[src/rtl/spi_pkg.sv]
// Shared definitions for the SPI master controller: command encodings, FSM states, frame sizes.
package spi_pkg;

    typedef enum logic [1:0] {
        CMD_WR_ADDR = 2'b00,
        CMD_WR_DATA = 2'b01,
        CMD_RD_ADDR = 2'b10,
        CMD_RD_DATA = 2'b11
    } cmd_t;

    typedef enum logic [2:0] {
        IDLE,
        SELECT,
        RW,
        SHIFT,
        TURN,
        RECV,
        GAP
    } state_t;

    localparam int unsigned FRAME_BITS = 10;
    localparam int unsigned DATA_BITS  = 8;

    // Longest stay (in clocks) in any single FSM state; sizes the shared state counter.
    function automatic int unsigned cnt_span(input int unsigned turn_cycles,
                                             input int unsigned idle_gap);
        int unsigned m;
        m = FRAME_BITS;
        if (DATA_BITS > m)   m = DATA_BITS;
        if (turn_cycles > m) m = turn_cycles;
        if (idle_gap > m)    m = idle_gap;
        return m;
    endfunction

endpackage

[src/rtl/spi_master_shifter.sv]
// MOSI parallel-in/serial-out frame register and MISO serial-in/parallel-out receive register.
module spi_master_shifter
    import spi_pkg::*;
(
    input  logic                  clk,
    input  logic                  rst_n,
    input  logic                  load,
    input  logic                  shift_out,
    input  logic                  shift_in,
    input  logic [FRAME_BITS-1:0] frame_in,
    input  logic                  miso,
    output logic                  mosi_bit,
    output logic [DATA_BITS-1:0]  rx_byte
);

    logic [FRAME_BITS-1:0] tx_q;
    logic [DATA_BITS-2:0]  rx_q;

    always_ff @(posedge clk or negedge rst_n) begin
        if (!rst_n) begin
            tx_q <= '0;
            rx_q <= '0;
        end else begin
            if (load)
                tx_q <= frame_in;
            else if (shift_out)
                tx_q <= {tx_q[FRAME_BITS-2:0], 1'b0};
            if (shift_in)
                rx_q <= rx_byte[DATA_BITS-2:0];
        end
    end

    assign mosi_bit = tx_q[FRAME_BITS-1];
    // The live MISO bit completes the byte, so the final sample is usable on the edge it arrives.
    assign rx_byte  = {rx_q, miso};

endmodule

[src/rtl/spi_master_ctrl.sv]
// SPI master: turns one {cmd, din} host request into a slave frame and returns read data.
// Optional SPI_MASTER_SEQ_CHECK_EN adds seq_err for RD_DATA issued before any RD_ADDR frame.
module spi_master_ctrl
    import spi_pkg::*;
#(
    parameter int unsigned TURN_CYCLES = 2,
    parameter int unsigned IDLE_GAP    = 1
) (
    input  logic                 clk,
    input  logic                 rst_n,
    input  logic                 start,
    input  logic [1:0]           cmd,
    input  logic [7:0]           din,
    output logic                 busy,
    output logic                 done,
    output logic [DATA_BITS-1:0] rdata,
    output logic                 rdata_valid,
    output logic                 SS_n,
    output logic                 MOSI,
    input  logic                 MISO
`ifdef SPI_MASTER_SEQ_CHECK_EN
    ,
    output logic                 seq_err
`endif
);

    localparam int unsigned CNT_W = $clog2(cnt_span(TURN_CYCLES, IDLE_GAP));
    localparam logic [CNT_W-1:0] SHIFT_LAST = CNT_W'(FRAME_BITS - 1);
    localparam logic [CNT_W-1:0] TURN_LAST  = CNT_W'(TURN_CYCLES - 1);
    localparam logic [CNT_W-1:0] RECV_LAST  = CNT_W'(DATA_BITS - 1);
    localparam logic [CNT_W-1:0] GAP_LAST   = CNT_W'(IDLE_GAP - 1);

    state_t               state, next_state;
    logic [CNT_W-1:0]     cnt;
    cmd_t                 cmd_q;
    logic                 load, shift_out, shift_in, frame_end;
    logic                 mosi_bit;
    logic [DATA_BITS-1:0] rx_byte;
    logic                 ss_n_d, mosi_d, busy_d, done_d, rdata_valid_d;

    always_ff @(posedge clk or negedge rst_n) begin
        if (!rst_n) begin
            state <= IDLE;
            cnt   <= '0;
            cmd_q <= CMD_WR_ADDR;
        end else begin
            state <= next_state;
            cnt   <= (next_state != state) ? '0 : cnt + 1'b1;
            if (load)
                cmd_q <= cmd_t'(cmd);
        end
    end

    always_comb begin
        next_state = state;
        case (state)
            IDLE:    if (start) next_state = SELECT;
            SELECT:  next_state = RW;
            RW:      next_state = SHIFT;
            SHIFT:   if (cnt == SHIFT_LAST)
                         next_state = (cmd_q == CMD_RD_DATA) ? TURN : GAP;
            TURN:    if (cnt == TURN_LAST) next_state = RECV;
            RECV:    if (cnt == RECV_LAST) next_state = GAP;
            GAP:     if (cnt == GAP_LAST) next_state = IDLE;
            default: next_state = IDLE;
        endcase
    end

    // Outputs are computed from next_state so the registered pins line up with the state they describe.
    always_comb begin
        load          = (state == IDLE) && start;
        shift_out     = (next_state == SHIFT);
        shift_in      = (state == RECV);
        frame_end     = (next_state == GAP) && (state != GAP);
        ss_n_d        = (next_state == IDLE) || (next_state == GAP);
        mosi_d        = ((next_state == RW) || (next_state == SHIFT)) ? mosi_bit : 1'b0;
        busy_d        = (next_state != IDLE);
        done_d        = frame_end;
        rdata_valid_d = frame_end && (cmd_q == CMD_RD_DATA);
    end

    always_ff @(posedge clk or negedge rst_n) begin
        if (!rst_n) begin
            SS_n        <= 1'b1;
            MOSI        <= 1'b0;
            busy        <= 1'b0;
            done        <= 1'b0;
            rdata_valid <= 1'b0;
            rdata       <= '0;
        end else begin
            SS_n        <= ss_n_d;
            MOSI        <= mosi_d;
            busy        <= busy_d;
            done        <= done_d;
            rdata_valid <= rdata_valid_d;
            if (rdata_valid_d)
                rdata <= rx_byte;
        end
    end

`ifdef SPI_MASTER_SEQ_CHECK_EN
    logic rd_addr_seen;

    always_ff @(posedge clk or negedge rst_n) begin
        if (!rst_n) begin
            rd_addr_seen <= 1'b0;
            seq_err      <= 1'b0;
        end else begin
            if (frame_end && (cmd_q == CMD_RD_ADDR))
                rd_addr_seen <= 1'b1;
            if (load && (cmd_t'(cmd) == CMD_RD_DATA) && !rd_addr_seen)
                seq_err <= 1'b1;
        end
    end
`endif

    spi_master_shifter u_shifter (
        .clk       (clk),
        .rst_n     (rst_n),
        .load      (load),
        .shift_out (shift_out),
        .shift_in  (shift_in),
        .frame_in  ({cmd, din}),
        .miso      (MISO),
        .mosi_bit  (mosi_bit),
        .rx_byte   (rx_byte)
    );

endmodule
[config.mk]
export PLATFORM = asap7
export DESIGN_NAME = spi_master_ctrl
export DESIGN_NICKNAME = d
export VERILOG_FILES = /design/src/rtl/spi_pkg.sv /design/src/rtl/spi_master_shifter.sv /design/src/rtl/spi_master_ctrl.sv
export SDC_FILE = /design/constraint.sdc
export NUM_CORES = 1
export LEC_CHECK = 0
export ABC_AREA = 1
export BUFFER_PORTS_ARGS = -buffer_cell BUFx4_ASAP7_75t_R
export CAP_MARGIN = 20
export CORE_MARGIN = 1.5
export CORE_UTILIZATION = 26
export CORNER = TC
export DETAILED_ROUTE_END_ITERATION = 8
export GPL_TIMING_DRIVEN = 0
export PLACE_DENSITY = 0.43
export SETUP_SLACK_MARGIN = 10.0
export SLEW_MARGIN = 10
export SYNTH_ARGS = -nofsm -noshare
export SYNTH_HDL_FRONTEND = slang
export SYNTH_SLANG_ARGS = --single-unit
[constraint.sdc]
# times in ps, capacitances in fF
create_clock -name clk -period 290 [get_ports clk]
set_input_delay 14.5 -clock clk [delete_from_list [all_inputs] [get_ports clk]]
set_output_delay 14.5 -clock clk [all_outputs]
set_load 10 [all_outputs]
Word level (Yosys, flattened, before mapping)
Cells that the tools add are included.

Flip-flop bits (word level): 39. Input port bits: 14. Logic and storage cells: 48.

Equality and inequality tests: 15. Reduce and logical (&&, ||, !) cells: 10. Add/subtract/negate cells: 1. Multiplexer cells: 11.

Operators by type and width (count): $pmux 3 s7 (1); $mux 10 (2); $mux 3 (5); $eq 3x2->1 const B (4); $eq 3x3->1 const B (4); $logic_not 3->1 (2); $add 4x1->4 const B (1); $eq 4x1->1 const B (1); $eq 4x3->1 const B (1); $eq 4x4->1 const B (1); $logic_not 4->1 (1); $mux 4 (1); $eq 3x1->1 const B (1); $logic_and 1x1->1 (3); $ne 3x3->1 (1); $ne 3x3->1 const B (1); $reduce_bool 3->1 (1); $eq 2x2->1 const B (1); $logic_or 1x1->1 (2); $mux 2 (1); $reduce_bool 2->1 (1); $mux 1 (1).

Longest topological paths before layout
Depth in word-level cells: 7. Depth in mapped cells: 10. Mapped depth without buffers: 10.

Hierarchy
From an unflattened synthesis, not the netlist that was laid out.

Cell total of the unflattened synthesis: 242. Area total of the unflattened synthesis: 34.744 um^2.

By module, submodules not included: spi_master_ctrl (area each 20.791 um^2, times used 1, cells each 143); spi_master_shifter (area each 13.953 um^2, times used 1, cells each 99).

Worst setup path after synthesis
Ideal clock, no wire load.

Path type: flip-flop to flip-flop. Start: register cnt[2]. End: register rdata[0]. Stages on the path, launching flop included: 11. Path slack: -7.6 ps. Setup time: 25.3 ps. Arrival: 272.4 ps. Path through: DFFASRHQNx1 -> INVx1 -> NOR2x1 -> NAND2x1 -> NAND2x1 -> NAND2x2 -> BUFx6f -> NOR3x2 -> NAND3x2 -> OAI21x1 -> NAND2x1.

Cells in the longest elaborated chain, start to end: 6. Elaborated cells on any way between the ends: 12.

RTL lines: from (decl) (RTL line spi_master_ctrl.sv:34) `logic [CNT_W-1:0] cnt;`; from (signal assigned) (RTL line spi_master_ctrl.sv:48) `cnt <= (next_state != state) ? '0 : cnt + 1'b1;`; $eq 4x3->1, or another cell as far along (RTL line spi_master_ctrl.sv:63) `RECV: if (cnt == RECV_LAST) next_state = GAP;`; $mux 3 (on tied branches); $pmux 3 s7 * (RTL line spi_master_ctrl.sv:56) `case (state)`; $eq 3x3->1 * (RTL line spi_master_ctrl.sv:74) `frame_end = (next_state == GAP) && (state != GAP);`; $logic_and 1x1->1 * (RTL line spi_master_ctrl.sv:74); $logic_and 1x1->1 * (RTL line spi_master_ctrl.sv:79) `rdata_valid_d = frame_end && (cmd_q == CMD_RD_DATA);`; to (signal assigned) (RTL line spi_master_ctrl.sv:97) `rdata <= rx_byte;`; to (decl) (RTL line spi_master_ctrl.sv:16) `output logic [DATA_BITS-1:0] rdata,`.

Mark *: on every way between the ends. The rest lies on a longest branch, timed or not. A chain may end at the register's enable or synchronous reset.

Worst setup path in the final report
Start: register cnt[0]. End: register rdata[3].

The elaborated chain is that of the path after synthesis.

==> impl_metrics.yaml <==
status:
  status: "finished clean"
pwr:
  ir_drop_v: 0.00344
  comb_power_share_pct: 58.5
  p_per_area_nw_per_um2: 15100
  seqPwrFrac_pct: 26.0
  p_clk_share_pct: 15.5
  power_mw: 0.675
  internal_power_mw: 0.380
  leakage_nw: 35.2
  switching_share_pct: 43.7
  p_sw_mw: 0.295
clock_network:
  clock_tree.htree_level_count: 2
  clockBufferDepth: 2
  root_buffer: "BUFx4"
  clock_sinks: 39
  cts-buffers-inserted: 5
  clock_latency_ps: 56
  cts_tree: "done"
  path_clk_slew_ps: 24
route:
  detail_route.wl_per_cell_um: 1.41
  totalWireLength_um: 590
  drt-pass1-iter-count: 2
  antenna_left: 0
  via_per_inst: 5.08
  vias: 2119
  drt_iter0_drc: 59
  route.detailed.drc: 0
placed_design:
  gp_congestion: 0.492
  dp_slack_ps: -29.0
  place_area_um2: 39.3
  hpwlAfterDp_um: 404
  io_buffers: 26
synth:
  synth-simple-area-share_pct: 32.0
  synth.area.top_cells: "DFFASRHQNx1, NOR2x1, AO21x1"
  synth_top_area_share_pct: 45.3
  synth_top_area_cell: "DFFASRHQNx1"
  yosysMostFrequentCell: "DFFASRHQNx1"
  ys.flop_type: "DFFASRHQNx1"
  ys_types: 26
  synth_fa_ha_area_share_pct: 0
  ys_async_sr_fraction_pct: 100
  syn_avg_cell_area_um2: 0.145
  synth-xor-area-share_pct: 1.48
  synth_compound_area_share_pct: 12.9
  synth_comb_area_leader: "simple AND/OR/NAND/NOR gates"
  synth_warnings: 1
  yosys-top-cells-count: "DFFASRHQNx1, INVx1, NOR2x1, AO21x1, NAND2x1"
  synth_cells: 225
  synth_area_um2: 32.6
  synth-seq-area-share_pct: 45.3
  ys_ff_latch: 39
timing:
  hold_viol: 0
  setup-tns-final_ps: 0
  maxSlewViolCount: 0
  fmax_ghz: 3.46
  slew_headroom_pct: 44.7
  grt_setup_unrepaired: "yes"
  worst_slew_pin_slew_ps: 177
  setup_viol: 0
  setup_ws_ps: 0.873
  period_needed_ps: 289
  skew_ps: 3.29
  min_period_over_period_pct: 99.7
floorplan:
  initial_core_util_pct: 26.4
  io_pins: 27
  rows: 41
  die_height_um: 14.2
  dieArea_um2: 202
  die_w_um: 14.2
  core_area_um2: 124
min_path:
  min_to: "u_shifter.tx_q[7]"
  min_path_type: "input port to flip-flop"
  holdPathStages: 3
  hp-start: "din[7]"
worst_setup_path:
  cp-end-kind: "flip-flop"
  cp.arrival_ps: 328
  r2r_end: "rdata[3]"
  rr_startpoint: "cnt[0]"
  cp.required_ps: 329
  cp-start-kind: "flip-flop"
  rrSetupSlack_ps: 0.9
  path_class: "flip-flop to flip-flop"
  critPathMaxFanout: 5
  r2r_cells: 9
grt:
  grt_max_degree: 39
  grt_use_total_pct: 3.89
  grt_pass1_vias: 2062
  overflow: 0
  grt_pass1_wl_um: 987
final_layout:
  n_fill_cell: 632
  nets: 348
  areaGrowthSynthToFinish_pct: 36.8
  design_area_um2: 44.6
  drive_gt1_share_pct: 38.8
  antennaDiodeCount: 0
flow_run:
  max_cap_violations: 0
==> worst max path at each step <==
stage | startpoint | end | slack [ps] | depth (start not counted)
2_1_floorplan | cnt[2] | rdata[0] | -8 | 10
3_3_place_gp | cnt[2] | rdata[3] | -28 | 10
3_5_place_dp | cnt[2] | rdata[3] | -29 | 10
4_1_cts | cnt[1] | SS_n | 0.2 | 11
5_1_grt | cnt[0] | cnt[3] | -12 | 8
6_report | cnt[0] | rdata[3] | 0.9 | 9
==> power groups by stage <==
stage | Combinational (mW) | Sequential [mW] | Clock (mW)
finish | 0.395 | 0.175 | 0.105
global route | 0.418 | 0.177 | 0.113
CTS | 0.373 | 0.176 | 0.109
detailed placement | 0.323 | 0.181 | 0
global placement | 0.324 | 0.181 | 0
floorplan | 0.284 | 0.179 | 0
==> critical path: stages, from the launching register on <==
cell and delay, ps:
DFFASRHQNx1 76, NOR2x1 29, NAND2x2 20, BUFx3 22
NOR2x2 12, NOR2x2 19, NOR3x2 24, NAND3x2 35
OAI21x1 16, NAND2x1 16
==> sequential cells by signal, indices dropped and copies added, names as in the netlist, 2 cells and up <==
| signal | count |
|---|---|
| u_shifter.tx_q | 10 |
| cnt | 4 |
| state | 3 |
| cmd_q | 2 |
| rdata | 8 |
| u_shifter.rx_q | 7 |
==> what timing repair did <==
action / in CTS / in global routing
hold buffers: 8 / 4
gates resized for setup: 9 / 12
cloned: 2 / 0
setup buffers: 21 / 3
endpoints found under the hold margin: 42 / 4
endpoints found under the setup margin: 25 / 25
pin swaps: 24 / 22
==> cells in the final DEF (no fill, tap or decap) <==
cell	instances
NOR3x1	2
NAND2x1	11
OA21x2	2
BUFx2	16
BUFx10	1
BUFx4f	1
NAND3x1	8
AO32x1	1
AOI21x1	1
OAI21x1	10
INVx1	33
NOR2x2	12
XNOR2x2	1
BUFx3	22
NAND3x2	3
OR3x1	1
NOR3x2	4
AND2x2	8
DFFASRHQNx1	39
BUFx6f	6
INVx3	2
AO21x1	28
XOR2x2	2
OAI22x1	1
NAND2x2	12
TIEHIx1	39
AND3x1	1
BUFx4	31
INVx2	7
NOR2x1	30
==> routing by layer <==
layer	wire [um]	vias up	track usage, %
M1	-	864	-
M2	260	1181	8.95
M3	275	58	7.48
M4	39	16	1.54
M5	14	0	1.10
M6	0	0	0
M7	0	-	0
==> per-stage QoR <==
| stage | hold WS, ps | cells | utilization, % |
|---|---|---|---|
| finish | 1.61 | 417 | 36.1 |
| global route | 0.0586 | 417 | 36.1 |
| CTS | 0.261 | 410 | 35.3 |
| detailed placement | 38.3 | 371 | 31.8 |
| global placement | 39.4 | 371 | 31.8 |
| floorplan | -12.2 | 263 | - |
==> cell families (layout without fill, tap and decap cells) <==
group           after synthesis  in the layout
compound gates               43             43
xor+xnor                      3              3
buf+inv                      49            119
flops                        39             39
other cells                   1             39
simple gates                 90             92
==> layout make-up <==
| class | instances | area, um^2 | share of cell area, % |
|---|---|---|---|
| plain buffers | 7 | 0.787 | 1.76 |
| clock buffers | 8 | 0.860 | 1.93 |
| inverters | 42 | 2.00 | 4.48 |
| multi-input cells | 138 | 16.3 | 36.5 |
| flip-flops and latches | 39 | 14.8 | 33.1 |
| well taps | 82 | 2.39 | 5.36 |
| tie cells | 39 | 1.71 | 3.82 |
| repair buffers | 62 | 5.80 | 13.0 |
Note: power is estimated with default switching activity, not from simulation.
